$ cat config.mk
export PLATFORM = ihp-sg13g2
export DESIGN_NAME = datagram_frame_scheduler
export DESIGN_NICKNAME = d
export VERILOG_FILES = /design/src/rtl/datagram_frame_scheduler.sv
export SDC_FILE = /design/constraint.sdc
export NUM_CORES = 1
export LEC_CHECK = 0
export ABC_AREA = 1
export BUFFER_PORTS_ARGS = -buffer_cell sg13g2_buf_2
export CORE_ASPECT_RATIO = 0.8
export CORE_MARGIN = 17
export CORE_UTILIZATION = 54
export CTS_CLUSTER_DIAMETER = 200
export DETAILED_ROUTE_END_ITERATION = 8
export PLACE_DENSITY = 0.91
export SLEW_MARGIN = 20
export SYNTH_ARGS = -nofsm -noshare
export SYNTH_HDL_FRONTEND = slang
export SYNTH_SLANG_ARGS = --single-unit
$ cat constraint.sdc
create_clock -name clk -period 1.5 [get_ports clk]
set_input_delay 0.3 -clock clk [delete_from_list [all_inputs] [get_ports clk]]
set_output_delay 0.3 -clock clk [all_outputs]
set_load 0.05 [all_outputs]
$ cat src/rtl/datagram_frame_scheduler.sv
// datagram_frame_scheduler: arbitrates live/demo datagrams and commits them on frame boundaries
module datagram_frame_scheduler #(
  parameter int MESSAGE_SIZE   = 64,
  parameter int TIMEOUT_FRAMES = 120
) (
  input  logic                    clk,
  input  logic                    rst,
  input  logic [MESSAGE_SIZE-1:0] live_data,
  input  logic                    live_valid,
  output logic                    live_ready,
  input  logic [MESSAGE_SIZE-1:0] demo_data,
  input  logic                    demo_valid,
  output logic                    demo_ready,
  input  logic                    frame_start,
  output logic [MESSAGE_SIZE-1:0] datagram,
  output logic                    commit,
  output logic                    mode,
  output logic [7:0]              stale_frames
);
  localparam logic LIVE = 1'b0;
  localparam logic DEMO = 1'b1;
  localparam logic [7:0] limit = 8'(TIMEOUT_FRAMES);
  logic [MESSAGE_SIZE-1:0] pending;
  logic                    pending_valid;
  logic                    live_acc;
  logic                    demo_acc;
  logic                    bump;
  assign live_ready = rst;
  assign demo_ready = rst && (mode == DEMO) && !live_valid;
  // handshake decode and saturating frame-count enable
  always_comb begin
    live_acc = live_valid && live_ready;
    demo_acc = demo_valid && demo_ready;
    bump     = frame_start && (stale_frames != limit);
  end
  // pending buffer, frame-aligned commit, silence counter and mode FSM
  always_ff @(posedge clk) begin
    if (!rst) begin
      datagram      <= '0;
      commit        <= 1'b0;
      mode          <= LIVE;
      stale_frames  <= '0;
      pending       <= '0;
      pending_valid <= 1'b0;
    end else begin
      commit <= frame_start && pending_valid;
      if (frame_start && pending_valid) datagram <= pending;
      if (live_acc || demo_acc) begin
        pending       <= live_acc ? live_data : demo_data;
        pending_valid <= 1'b1;
      end else if (frame_start) begin
        pending_valid <= 1'b0;
      end
      stale_frames <= live_acc ? 8'd0 : bump ? stale_frames + 8'd1 : stale_frames;
      mode         <= live_acc ? LIVE : (bump && stale_frames + 8'd1 == limit) ? DEMO : mode;
    end
  end
endmodule

$ cat ihp-sg13g2_excerpts/config.mk
# Some lines of ihp-sg13g2/config.mk
# A value set with ?= is a default, which the design's own settings replace.
export DONT_USE_CELLS += \
sg13g2_lgcp_1 \
sg13g2_sighold \
sg13g2_slgcp_1 \
sg13g2_dfrbp_2
export IO_PLACER_V ?= Metal2
export IO_PLACER_H ?= Metal3
export CORE_MARGIN ?= 17.5
export PLACE_DENSITY ?= 0.65
export MIN_ROUTING_LAYER    ?= Metal2
export MAX_ROUTING_LAYER    ?= Metal5
$ cat ihp-sg13g2_excerpts/tech.lef
# Some lines of ihp-sg13g2/lef/sg13g2_tech.lef
LAYER Metal1
  TYPE ROUTING ;
  DIRECTION HORIZONTAL ;
  PITCH 0.42 ;
  WIDTH 0.16 ;
END Metal1
LAYER Metal2
  TYPE ROUTING ;
  DIRECTION VERTICAL ;
  PITCH 0.48 ;
  WIDTH 0.20 ;
END Metal2
LAYER Metal3
  TYPE ROUTING ;
  DIRECTION HORIZONTAL ;
  PITCH 0.42 ;
  WIDTH 0.20 ;
END Metal3
LAYER Metal4
  TYPE ROUTING ;
  DIRECTION VERTICAL ;
  PITCH 0.48 ;
  WIDTH 0.20 ;
END Metal4
LAYER Metal5
  TYPE ROUTING ;
  DIRECTION HORIZONTAL ;
  PITCH 0.42 ;
  WIDTH 0.20 ;
END Metal5
# Some lines of ihp-sg13g2/lef/sg13g2_stdcell.lef
SITE CoreSite
  CLASS CORE ;
  SIZE 0.48 BY 3.78 ;
END CoreSite
$ cat ihp-sg13g2_excerpts/setRC.tcl
# Some lines of ihp-sg13g2/setRC.tcl
# Resistance in kohm and capacitance in pF, per um of wire. Final timing uses extracted values instead.
set_layer_rc -layer Metal2 -resistance 2.53519E-03 -capacitance 1.69121E-04
set_layer_rc -layer Metal3 -resistance 1.54329E-03 -capacitance 1.82832E-04
set_layer_rc -layer Metal4 -resistance 6.31424E-04 -capacitance 1.66454E-04
set_layer_rc -layer Metal5 -resistance 6.84051E-04 -capacitance 8.57431E-05
set_wire_rc -signal -resistance 2.07259E-03 -capacitance 1.73072E-04
set_wire_rc -clock -resistance 2.48603E-03 -capacitance 1.44812E-04
$ cat ihp-sg13g2_excerpts/cells.lib
/* An excerpt, not the whole library; the values are those that the flow read. It holds, for a
   selection of cell families, the type with the most total area after synthesis of the first run.
   Some cells of the worst setup path after layout of the first run are included. Delay tables are
   given for some arcs of that path. Other cells, attributes and tables are omitted. */
/* ihp-sg13g2/lib/sg13g2_stdcell_typ_1p20V_25C.lib */
library (sg13g2_stdcell_typ_1p20V_25C) {
  delay_model : table_lookup;
  capacitive_load_unit (1,pf);
  leakage_power_unit : "1pW";
  time_unit : "1ns";
  voltage_unit : "1V";
  nom_temperature : 25;
  nom_voltage : 1.2;
  operating_conditions (sg13g2_stdcell_typ_1p20V_25C) {
    process : 1;
    temperature : 25;
    voltage : 1.2;
  }
  lu_table_template (TIMING_DELAY_7x7ds1) {
    variable_1 : input_net_transition;
    variable_2 : total_output_net_capacitance;
  }
  cell (sg13g2_a21oi_1) {
    area : 9.072;
    cell_leakage_power : 114.477;
    pin (Y) {
      direction : "output";
      function : "!((A1*A2)+B1)";
      max_capacitance : 0.3;
    }
    pin (A1) {
      direction : "input";
      capacitance : 0.00301392;
      rise_capacitance : 0.00298592;
      fall_capacitance : 0.00304192;
    }
    pin (A2) {
      direction : "input";
      capacitance : 0.00304949;
      rise_capacitance : 0.00309582;
      fall_capacitance : 0.00300316;
    }
    pin (B1) {
      direction : "input";
      capacitance : 0.00287829;
      rise_capacitance : 0.0029488;
      fall_capacitance : 0.00280779;
    }
  }
  cell (sg13g2_buf_2) {
    area : 9.072;
    pin (X) {
      direction : "output";
      function : "A";
      max_capacitance : 0.6;
      timing () {
        related_pin : "A";
        timing_sense : positive_unate;
        timing_type : combinational;
        cell_rise (TIMING_DELAY_7x7ds1) {
          index_1 ("0.0186, 0.0966, 0.174, 0.3294, 0.6408, 1.263, 2.5074");
          index_2 ("0.001, 0.0468, 0.078, 0.1296, 0.216, 0.36, 0.6");
          values ( \
            "0.0560683, 0.126202, 0.169967, 0.241918, 0.362315, 0.562233, 0.895548", \
            "0.0935084, 0.164723, 0.20844, 0.280341, 0.400506, 0.601202, 0.934418", \
            "0.117733, 0.190429, 0.234213, 0.306203, 0.42641, 0.626761, 0.960431", \
            "0.152792, 0.229717, 0.272788, 0.344359, 0.46425, 0.664215, 0.997503", \
            "0.200937, 0.287749, 0.330368, 0.401223, 0.520785, 0.719891, 1.05289", \
            "0.26609, 0.368462, 0.411913, 0.48229, 0.601108, 0.800279, 1.13212", \
            "0.354724, 0.48041, 0.528316, 0.600564, 0.719995, 0.917843, 1.24889" \
          );
        }
      }
    }
    pin (A) {
      direction : "input";
      capacitance : 0.00261926;
      rise_capacitance : 0.002663;
      fall_capacitance : 0.00257552;
    }
  }
  cell (sg13g2_dfrbpq_1) {
    area : 48.9888;
    cell_leakage_power : 510.516;
    pin (Q) {
      direction : "output";
      function : "IQ";
      max_capacitance : 0.3;
      timing () {
        related_pin : "CLK";
        timing_sense : non_unate;
        timing_type : rising_edge;
        cell_rise (TIMING_DELAY_7x7ds1) {
          index_1 ("0.0186, 0.0966, 0.174, 0.3294, 0.6408, 1.263, 2.5074");
          index_2 ("0.001, 0.0234, 0.039, 0.0648, 0.108, 0.18, 0.3");
          values ( \
            "0.156312, 0.221556, 0.264872, 0.336742, 0.456284, 0.655461, 0.98727", \
            "0.193883, 0.259702, 0.303134, 0.374646, 0.494267, 0.693571, 1.02603", \
            "0.219552, 0.28525, 0.328671, 0.400172, 0.519756, 0.718981, 1.05283", \
            "0.258003, 0.323679, 0.367198, 0.438686, 0.558207, 0.75734, 1.0894", \
            "0.313349, 0.378983, 0.422406, 0.494019, 0.613563, 0.812697, 1.14462", \
            "0.389671, 0.455303, 0.498808, 0.570266, 0.689911, 0.889149, 1.22102", \
            "0.492522, 0.55849, 0.601935, 0.673454, 0.793027, 0.992345, 1.32417" \
          );
        }
      }
    }
    pin (CLK) {
      direction : "input";
      capacitance : 0.00276968;
      rise_capacitance : 0.00296935;
      fall_capacitance : 0.00253673;
    }
    pin (D) {
      direction : "input";
      capacitance : 0.00141962;
      rise_capacitance : 0.00140953;
      fall_capacitance : 0.00142972;
    }
    pin (RESET_B) {
      direction : "input";
      capacitance : 0.00508666;
      rise_capacitance : 0.00509659;
      fall_capacitance : 0.00507838;
    }
    ff (IQ,IQN) {
      clear : "RESET_B'";
      clocked_on : "CLK";
      next_state : "D";
    }
  }
  cell (sg13g2_nand2_2) {
    area : 10.8864;
    cell_leakage_power : 160.595;
    pin (Y) {
      direction : "output";
      function : "!(A*B)";
      max_capacitance : 0.6;
    }
    pin (A) {
      direction : "input";
      capacitance : 0.00559162;
      rise_capacitance : 0.00568422;
      fall_capacitance : 0.00549903;
    }
    pin (B) {
      direction : "input";
      capacitance : 0.00571313;
      rise_capacitance : 0.00595231;
      fall_capacitance : 0.00547395;
    }
  }
  cell (sg13g2_nor2b_1) {
    area : 9.072;
    cell_leakage_power : 130.258;
    pin (Y) {
      direction : "output";
      function : "!(A+!B_N)";
      max_capacitance : 0.3;
    }
    pin (A) {
      direction : "input";
      capacitance : 0.00292348;
      rise_capacitance : 0.00299738;
      fall_capacitance : 0.00284958;
    }
    pin (B_N) {
      direction : "input";
      capacitance : 0.00226593;
      rise_capacitance : 0.00229613;
      fall_capacitance : 0.00223574;
    }
  }
  cell (sg13g2_nor2b_2) {
    area : 12.7008;
    pin (Y) {
      direction : "output";
      function : "!(A+!B_N)";
      max_capacitance : 0.6;
      timing () {
        related_pin : "B_N";
        timing_sense : positive_unate;
        timing_type : combinational;
        cell_rise (TIMING_DELAY_7x7ds1) {
          index_1 ("0.0186, 0.0966, 0.174, 0.3294, 0.6408, 1.263, 2.5074");
          index_2 ("0.001, 0.0468, 0.078, 0.1296, 0.216, 0.36, 0.6");
          values ( \
            "0.0785573, 0.213982, 0.30378, 0.452294, 0.700361, 1.11411, 1.80351", \
            "0.116584, 0.252127, 0.34221, 0.490906, 0.739416, 1.15316, 1.84362", \
            "0.14183, 0.278166, 0.368214, 0.51686, 0.765546, 1.17908, 1.86885", \
            "0.178896, 0.316831, 0.406917, 0.555457, 0.803968, 1.21797, 1.90772", \
            "0.230183, 0.372619, 0.462722, 0.611102, 0.859727, 1.27363, 1.96328", \
            "0.299348, 0.451771, 0.541562, 0.690273, 0.938432, 1.35275, 2.04218", \
            "0.39223, 0.563752, 0.653312, 0.801278, 1.05065, 1.46385, 2.15312" \
          );
        }
      }
    }
    pin (A) {
      direction : "input";
      capacitance : 0.00567165;
      rise_capacitance : 0.00582798;
      fall_capacitance : 0.00551533;
    }
    pin (B_N) {
      direction : "input";
      capacitance : 0.00268047;
      rise_capacitance : 0.00272502;
      fall_capacitance : 0.00263592;
    }
  }
  cell (sg13g2_o21ai_1) {
    area : 9.072;
    cell_leakage_power : 126.64;
    pin (Y) {
      direction : "output";
      function : "!((A1+A2)*B1)";
      max_capacitance : 0.3;
    }
    pin (A1) {
      direction : "input";
      capacitance : 0.00337155;
      rise_capacitance : 0.00346418;
      fall_capacitance : 0.00327892;
    }
    pin (A2) {
      direction : "input";
      capacitance : 0.0033406;
      rise_capacitance : 0.00352754;
      fall_capacitance : 0.00315366;
    }
    pin (B1) {
      direction : "input";
      capacitance : 0.00320963;
      rise_capacitance : 0.00329962;
      fall_capacitance : 0.00311964;
    }
  }
}
-- Cells and area after synthesis of the first run, for the excerpt's cell types
- instances and area (library cell ; number ; area of all instances (µm²)):
    dfrbpq_1 ; 139 ; 6809.4
    a21oi_1 ; 134 ; 1215.6
    o21ai_1 ; 133 ; 1206.6
    nor2b_1 ; 82 ; 743.9
    nor2b_2 ; 51 ; 647.7
    nand2_2 ; 48 ; 522.5
    buf_2 ; 2 ; 18.1
    other types (15) ; 186 ; 1736.4
    total ; 775 ; 12900.4

-- Worst setup path after layout of the first run, arc by arc
Loads are pin plus wire capacitance. Wire resistance can move a delay away from a plain table lookup.
- path kind: register to output
- clock arrival at the launching flip-flop: 0.3595 ns
- arc by arc (library cell ; pins ; edge in and out ; input wire delay (ns) ; input slew (ns) ; fanout ; load capacitance (pF) ; arc delay (ns)):
    dfrbpq_1 ; CLK to Q ; rise to rise ; 0.0000 ; 0.0238 ; 2 ; 0.0097 ; 0.1842
    nor2b_2 ; B_N to Y ; rise to rise ; 0.0001 ; 0.0491 ; 3 ; 0.0123 ; 0.1267
    buf_2 ; A to X ; rise to rise ; 0.0000 ; 0.0669 ; 1 ; 0.0580 ; 0.1647
- arrival time: 0.8368 ns
- data required time: 1.2000 ns
- slack: 0.3632 ns

==> run_results.csv, run 1 <==
group,metric,value,unit
setup_path,required,1200,ps
logic_synthesis,synth_warnings,1,
logic_synthesis,synth_top_area_frac,0.528,
setup_path,crit_path_max_fanout,3,
detailed_routing,post_drt_wl_per_cell,21.9,microns
clock_tree,cts_hold_buf,0,
final_layout,num-fill-cells,1043,
clock_tree,clock_path_buffers,3,
hold_path,hold_path.class,"in2reg",
pwr,cellPowerDensity,615,mW/mm^2
logic_synthesis,yosysTopAreaCell,"dfrbpq_1",
global_route,grt_max_degree,17,
clock_tree,cts-root-buf,"buf_8",
clock_tree,clock-sinks,139,
sta,maxSlewViolCount,0,
setup_path,arrival,840,ps
floorplanning,die-width,207,microns
sta,finalCritPeriodShare,0.758,
logic_synthesis,synth_area,0.0129,sq mm
clock_tree,numCtsBuffers,49,
detailed_routing,wl,26800,microns
floorplanning,taps,0,
logic_synthesis,syn_avg_cell_area,16.6,sq um
clock_tree,cts_tree,"built",
setup_path,slowest_delay,180,ps
sta,finalHoldViolations,0,
setup_path,crit_slowest_cell,"dfrbpq_1",
detailed_routing,drtPass1Iterations,4,
clock_tree,post-cts-setup-buffers,0,
setup_path,r2r_setup_slack,400,ps
sta,worstMarginPinSlew,360,ps
global_route,grt_pass1_wl,40800,microns
sta,max_freq,880,MHz
outcome,violations,"fanout limit",
setup_path,timing.rr.start,"pending_valid",
placed_design,place_congestion,0.532,
detailed_routing,wl_metal3,9900,microns
sta,fin_skew,8.45,ps
logic_synthesis,ys_types,22,
detailed_routing,via_per_inst,5.04,
detailed_routing,metal2_length,16200,microns
sta,setup_slack,363,ps
sta,min_period,1140,ps
sta,setup-tns-final,0,ps
logic_synthesis,synth_cells,775,
setup_path,ff2ff_path_depth,5,
clock_tree,clkLatencyLatePin,360,ps
global_route,gr-total-overflow,0,
pwr,peakVddDrop,13.7,mV
floorplanning,start_util,0.550,
setup_path,cp-end-kind,"output pin",
sta,drv_fanout,1,
setup_path,cp-start-kind,"flop",
global_route,grt_pass1_vias,6233,
detailed_routing,drc,0,
floorplanning,die_height,172,microns
global_route,track_usage,0.0992,
final_layout,drive_above_1_share,0.318,
floorplanning,io_pins,209,
final_layout,nNetsFinal,1348,
setup_path,setup.worst_path.start,"mode",
outcome,status,"complete, but fails checks",
detailed_routing,vias,6175,
setup_path,endpoint,"demo_ready",
sta,rsz0062_at_grt,"no",
setup_path,reg2reg_to,"datagram[11]",
floorplanning,die_area,0.0356,sq mm
setup_path,critPathKind,"reg2out",
final_layout,n_antenna_cell,0,
detailed_routing,initialDrtViolationCount,333,
floorplanning,rows,36,
clock_tree,path_clk_slew,30,ps
placed_design,post-place-ws,106,ps
pwr,p_leak,514,nW
placed_design,io_buffer_count,208,
global_route,antenna_found_initial,0,
clock_tree,post_cts_resized,0,
sta,max_slew_margin,0.857,
floorplanning,core_area,0.0234,sq mm
setup_path,path_cells,"nor2b_2, buf_2",
logic_synthesis,yosysSeqAreaShare,0.528,
sta,setup_viol,0,
final_layout,syn2layout_area_growth,34.8,%
placed_design,dpl.hpwl,20800,microns
detailed_routing,drtAntennaViolNets,0,
detailed_routing,wl_metal4,707,microns
logic_synthesis,synth_seq_cells,139,
logic_synthesis,yosys-top-cells-area,"dfrbpq_1, a21oi_1, o21ai_1",
job,cap_violations,0,
clock_tree,htreeDepth,5,
==> cell usage after synthesis <==
library cell    n
a21oi_1       134
nand2_2        48
tiehi           1
xnor2_1         2
nand3_1         4
nor2_2          1
nor2b_2        51
dfrbpq_1      139
o21ai_1       133
buf_1          41
buf_16         11
nor2_1         11
nand4_1         1
inv_4           2
nand2_1        31
inv_1          73
nor2b_1        82
nand2b_1        1
buf_2           2
buf_4           1
buf_8           3
nor3_1          3
==> cell usage in the layout, fill, tap and decap left out, drive strengths merged <==
cell type and count:
tiehi 139, nor3 3, o21ai 133, nand2b 1, nand4 1, dfrbpq 139, nand3 4, xnor2 2
buf 358, nor2b 133, inv 86, nand2 79, nor2 12, a21oi 134
==> cells by family after synthesis <==
logic type / count (synthesis) / share of synthesized area
xor+xnor: 2 / 0.00225
buf+inv: 133 / 0.102
flops: 139 / 0.528
simple gates: 233 / 0.179
compound gates: 267 / 0.188
other cells: 1 / 0.000563
==> layer usage <==
metal,up-vias,share of wire,global-route usage
Metal3,119,0.37,0.135
Metal1,3402,-,-
Metal5,-,0,0
Metal4,0,0.026,0.000509
Metal2,2654,0.60,0.278
==> final cells by class <==
cell class / count / area, sq um / area share
Clock buffer: 49 / 1500 / 0.0865
Inverter: 75 / 419 / 0.0241
Sequential cell: 139 / 6810 / 0.392
Multi-Input combinational cell: 502 / 4760 / 0.274
Clock inverter: 11 / 59.9 / 0.00344
Timing Repair Buffer: 309 / 2820 / 0.162
Tie cell: 139 / 1010 / 0.0580
==> per-stage QoR <==
stage,power [mW],std cells,instance area [sq um],hold slack [ps],util
after floorplan,5.95,913,13900,284,-
after global placement,6.18,1164,15800,274,0.675
after detailed placement,6.21,1164,15800,279,0.675
after CTS,10.7,1224,17400,119,0.741
after global routing,11.0,1224,17400,125,0.741
final,10.7,1224,17400,135,0.741
==> power breakdown <==
group	internal, mW	switching [mW]
clock network	3.18	1.33
logic	0.370	0.503
registers	5.25	0.0656
total	8.80	1.90
==> state kept, by name (all words and copies together) (netlist names) <==
signal and flops:
pending_valid 1, pending 64, datagram 64, stale_frames 8
mode 1, commit 1
==> worst min-delay path by stage <==
stage	cells past startpoint	to	from
6_report	3	pending_valid	rst
5_1_grt	3	pending_valid	rst
4_1_cts	3	pending_valid	rst
3_5_place_dp	2	datagram[50]	datagram[50]
3_3_place_gp	2	datagram[18]	datagram[18]
2_1_floorplan	2	pending_valid	pending_valid
==> worst max-delay path: cells and delay by family, from the launching register on <==
family	cells	cell delay, ps
flops	1	180
buf+inv	1	160
simple gates	1	130
(Power assumes the default switching activity.)
==> run 2: changes to the inputs <==
Settings changed: CORE_UTILIZATION 54 to 49, PLACE_DENSITY 0.91 to 0.87.
Clock period 1.5 ns to 0.95 ns, I/O delays scaled along.
==> run_results.csv, run 2 (synthesis results as in run 1) <==
group,metric,value,unit
floorplanning,io_pins,209,
floorplanning,die-width,215,microns
global_route,antenna_found_initial,0,
hold_path,hold_path.class,"in2reg",
setup_path,path_cells,"nor2b_2, buf_1, nand2_2, nand2_2, buf_8, buf_16, buf_1, o21ai_1, nor2b_2",
sta,min_period,1050,ps
floorplanning,core_area,0.0253,sq mm
global_route,gr-total-overflow,0,
detailed_routing,wl_metal4,730,microns
clock_tree,clkLatencyLatePin,370,ps
sta,max_freq,950,MHz
sta,fin_skew,6.74,ps
sta,max_slew_margin,0.910,
clock_tree,cts-root-buf,"buf_8",
detailed_routing,wl_metal3,11000,microns
outcome,status,"complete, but fails checks",
sta,finalCritPeriodShare,1.11,
clock_tree,htreeDepth,5,
detailed_routing,initialDrtViolationCount,403,
detailed_routing,via_per_inst,5.09,
detailed_routing,drc,0,
sta,maxSlewViolCount,0,
sta,rsz0062_at_grt,"yes",
setup_path,crit_path_max_fanout,8,
detailed_routing,drtAntennaViolNets,0,
placed_design,dp_cells,1197,
floorplanning,rows,37,
final_layout,fin_cells,1273,
sta,setup_viol,58,
setup_path,arrival,1300,ps
pwr,cellPowerDensity,902,mW/mm^2
detailed_routing,wl,29400,microns
outcome,violations,"fanout limit, setup timing",
placed_design,dpl.hpwl,21500,microns
setup_path,cpLargestDelayFamily,"buffers and inverters",
job,cap_violations,0,
placed_design,place_congestion,0.523,
final_layout,final_cell_mix,"buf_2, tiehi, o21ai_1, a21oi_1, dfrbpq_1",
sta,drv_fanout,1,
final_layout,reg_top3,"datagram: 64 flops, pending: 64 flops, stale_frames: 8 flops",
detailed_routing,metal2_length,17600,microns
floorplanning,start_util,0.510,
final_layout,drive_above_1_share,0.360,
setup_path,critPathKind,"reg2reg",
global_route,grt_pass1_wl,43800,microns
setup_path,cp-end-kind,"flop",
detailed_routing,post_drt_wl_per_cell,23.1,microns
clock_tree,clock_path_buffers,3,
placed_design,io_buffer_count,208,
final_layout,n_antenna_cell,0,
placed_design,post-place-ws,-221,ps
floorplanning,taps,0,
setup_path,slowest_delay,170,ps
clock_tree,cts_tree,"built",
pwr,p_leak,583,nW
global_route,grt_max_degree,17,
final_layout,nNetsFinal,1397,
clock_tree,numCtsBuffers,49,
pwr,peakVddDrop,32.8,mV
setup_path,cp-start-kind,"flop",
setup_path,crit_slowest_cell,"dfrbpq_1",
clock_tree,clock-sinks,139,
final_layout,layout_commonest_cell,"buf_2",
global_route,track_usage,0.0977,
setup_path,cp_num_buf_inv,4,
final_layout,syn2layout_area_growth,48.3,%
sta,setup_slack,-103,ps
detailed_routing,vias,6478,
floorplanning,die_area,0.0386,sq mm
sta,setup-tns-final,-2480,ps
floorplanning,die_height,179,microns
detailed_routing,top_layer_used,"Metal4",
sta,finalHoldViolations,0,
global_route,grt_pass1_vias,6615,
clock_tree,path_clk_slew,30,ps
setup_path,required,1200,ps
final_layout,num-fill-cells,1016,
detailed_routing,drtPass1Iterations,4,
sta,worstMarginPinSlew,226,ps
==> run 2: changes by cell type in the layout (fill, tap and decap cells not counted), moves of 3 or more <==
cell	delta
dfrbpq_1	-8
nand2_1	-9
dfrbpq_2	+8
nand2_2	+9
nor2b_2	+3
nor2_1	-3
buf_4	+21
nor2_2	+3
buf_8	+29
buf_16	+19
nor2b_1	-3
buf_1	+4
buf_2	-24
==> run 2: worst paths after layout <==
path	end	slack, ps	from	depth (start not counted)
worst max-delay path	pending[51]	-100	mode	9
worst min-delay path	pending[2]	100	demo_data[2]	4
worst max register to register	pending[51]	-100	mode	9
worst min register to register	datagram[36]	280	datagram[36]	2
==> run 2: tightest hold or removal path: stages <==
cell and delay, ps:
buf_2 60, a21oi_1 60, nand2_1 50, nor2b_1 70
==> run 2: power by group <==
| part | switching (mW) | internal (mW) |
|---|---|---|
| Combinational | 0.865 | 0.834 |
| Sequential | 0.110 | 8.30 |
| Clock | 2.12 | 5.02 |
| Total | 3.10 | 14.1 |
==> run 2: layout make-up <==
class	instances	area [sq um]	share of cell area
Clock buffer	49	1500	0.0786
Clock inverter	11	59.9	0.00313
Timing Repair Buffer	358	4480	0.234
Tie cell	139	1010	0.0527
Inverter	75	426	0.0223
Sequential cell	139	6820	0.357
Multi-Input combinational cell	502	4820	0.252
==> run 2: per-layer routing <==
layer	vias up	GRT usage
Metal4	0	0.000577
Metal5	-	0
Metal1	3498	-
Metal3	131	0.140
Metal2	2849	0.265
==> run 2: per-stage QoR <==
step	power, mW	area (sq um)	util	hold WS [ps]
finish	17.2	19100	0.756	97.8
global route	17.8	19100	0.756	88.0
CTS	17.1	18300	0.723	84.4
detailed placement	9.93	16500	0.651	277
global placement	9.89	16500	0.651	274
floorplan	9.41	14000	-	283
==> run 2: what timing repair did <==
action,4_1_cts,5_1_grt
pin swaps,1,10
endpoints found under the setup margin,9,91
hold buffers,0,0
setup buffers,5,12
endpoints found under the hold margin,0,0
gates cloned,0,0
gates resized for setup,30,77
==> run 3: changes to the inputs <==
Settings changed: CORE_ASPECT_RATIO 0.8 to 1.75, TNS_END_PERCENT set to 30.
==> run_results.csv, run 3 (synthesis results as in run 1) <==
group,metric,value,unit
sta,setup_slack,-82.2,ps
placed_design,placed_area,0.0163,sq mm
global_route,grt_pass1_vias,6500,
floorplanning,die-width,157,microns
floorplanning,taps,0,
sta,drv_fanout,1,
placed_design,place_congestion,0.556,
detailed_routing,wl_metal4,1300,microns
floorplanning,io_pins,209,
final_layout,final_area,0.0186,sq mm
floorplanning,core_area,0.0258,sq mm
pwr,peakVddDrop,42.0,mV
final_layout,final_cell_mix,"buf_2, tiehi, o21ai_1, a21oi_1, dfrbpq_1",
clock_tree,numCtsBuffers,49,
detailed_routing,metal2_length,17300,microns
global_route,antenna_found_initial,0,
final_layout,nNetsFinal,1384,
sta,setup_viol,47,
setup_path,cp-end-kind,"output pin",
final_layout,reg_top3,"datagram: 64 flops, pending: 64 flops, stale_frames: 8 flops",
clock_tree,cts-root-buf,"buf_8",
setup_path,slowest_delay,190,ps
final_layout,layout_commonest_cell,"buf_2",
sta,finalHoldViolations,0,
placed_design,dpl.hpwl,21800,microns
sta,setup-tns-final,-1640,ps
sta,rsz0062_at_grt,"yes",
clock_tree,cts_tree,"built",
final_layout,drive_above_1_share,0.357,
detailed_routing,wl,29800,microns
global_route,track_usage,0.100,
detailed_routing,drtAntennaViolNets,0,
detailed_routing,wl_metal3,11200,microns
floorplanning,die_height,249,microns
clock_tree,htreeDepth,5,
sta,holdWs,104,ps
pwr,cellPowerDensity,920,mW/mm^2
pwr,p_leak,616,nW
sta,maxSlewViolCount,0,
clock_tree,clkLatencyLatePin,360,ps
detailed_routing,vias,6490,
sta,fin_skew,4.96,ps
floorplanning,die_area,0.0390,sq mm
sta,max_slew_margin,0.927,
setup_path,cp-start-kind,"flop",
detailed_routing,top_layer_used,"Metal4",
final_layout,multi_input_area,0.00481,sq mm
detailed_routing,drtPass1Iterations,4,
sta,max_freq,969,MHz
clock_tree,clock-sinks,139,
pwr,p_total,17.1,mW
detailed_routing,post_drt_wl_per_cell,23.6,microns
hold_path,hold_path.class,"in2reg",
global_route,grt_pass1_wl,44400,microns
detailed_routing,via_per_inst,5.15,
setup_path,crit_path_max_fanout,2,
detailed_routing,initialDrtViolationCount,408,
floorplanning,start_util,0.500,
floorplanning,rows,56,
clock_tree,path_clk_slew,30,ps
final_layout,n_antenna_cell,0,
job,cap_violations,0,
setup_path,required,760,ps
setup_path,crit_slowest_cell,"dfrbpq_2",
global_route,grt_max_degree,17,
outcome,status,"complete, but fails checks",
setup_path,path_cells,"nor2b_2, buf_2, buf_8",
setup_path,arrival,840,ps
sta,finalCritPeriodShare,1.09,
sta,worstMarginPinSlew,183,ps
final_layout,num-fill-cells,1161,
outcome,violations,"fanout limit, setup timing",
final_layout,final-seq-area,0.00682,sq mm
placed_design,post-place-ws,-273,ps
clock_tree,cts_hold_buf,0,
detailed_routing,drc,0,
clock_tree,clock_path_buffers,3,
placed_design,io_buffer_count,208,
setup_path,critPathKind,"reg2out",
sta,min_period,1030,ps
global_route,gr-total-overflow,0,
final_layout,syn2layout_area_growth,44.5,%
[run 3: cell types whose count changed in the layout (fill, tap and decap cells not counted)]
cell,before,now
nor2b_2,54,53
nand2_2,57,54
dfrbpq_2,8,7
buf_1,75,66
buf_8,71,66
dfrbpq_1,131,132
nor2_1,8,7
nand2_1,22,25
nor2_2,4,5
buf_16,35,26
buf_2,202,208
nor2b_1,79,80
buf_4,24,28
[run 3: worst paths after layout]
path,startpoint,to,slack (ps),depth (start not counted)
worst max-delay path,mode,demo_ready,-80,3
worst min register to register,datagram[61],datagram[61],280,2
worst max register to register,stale_frames[1],mode,-80,7
worst min-delay path,demo_data[55],pending[55],100,4
[run 3: worst max-delay path: cells and delay by family, from the launching register on]
kind	cells	cell delay [ps]
buf+inv	2	180
flops	1	190
simple gates	1	110
[run 3: where the power goes]
group	total, mW	internal, mW	switching (mW)
clock	7.16	5.02	2.14
combinational	1.58	0.744	0.840
sequential	8.40	8.30	0.105
total	17.1	14.1	3.09
[run 3: cell type report]
class,instances,share of cell area
Sequential cell,139,0.366
Clock buffer,49,0.0807
Multi-Input combinational cell,502,0.258
Tie cell,139,0.0541
Clock inverter,11,0.00321
Inverter,75,0.0229
Timing Repair Buffer,345,0.215
[run 3: through the flow]
stage                     utilization  std cells
final                           0.722       1260
after global routing            0.722       1260
after CTS                       0.705       1255
after detailed placement        0.632       1189
after global placement          0.631       1187
after floorplan                     -        913
[run 3: repair_timing]
action | in CTS | in global routing
pin swaps | 2 | 11
setup buffers | 6 | 6
gates resized for setup | 40 | 56
endpoints found under the setup margin | 63 | 98
[run 3: per-layer routing]
layer | up-vias | global-route usage
Metal1 | 3461 | -
Metal2 | 2855 | 0.275
Metal3 | 174 | 0.135
Metal4 | 0 | 0.00364
Metal5 | - | 0
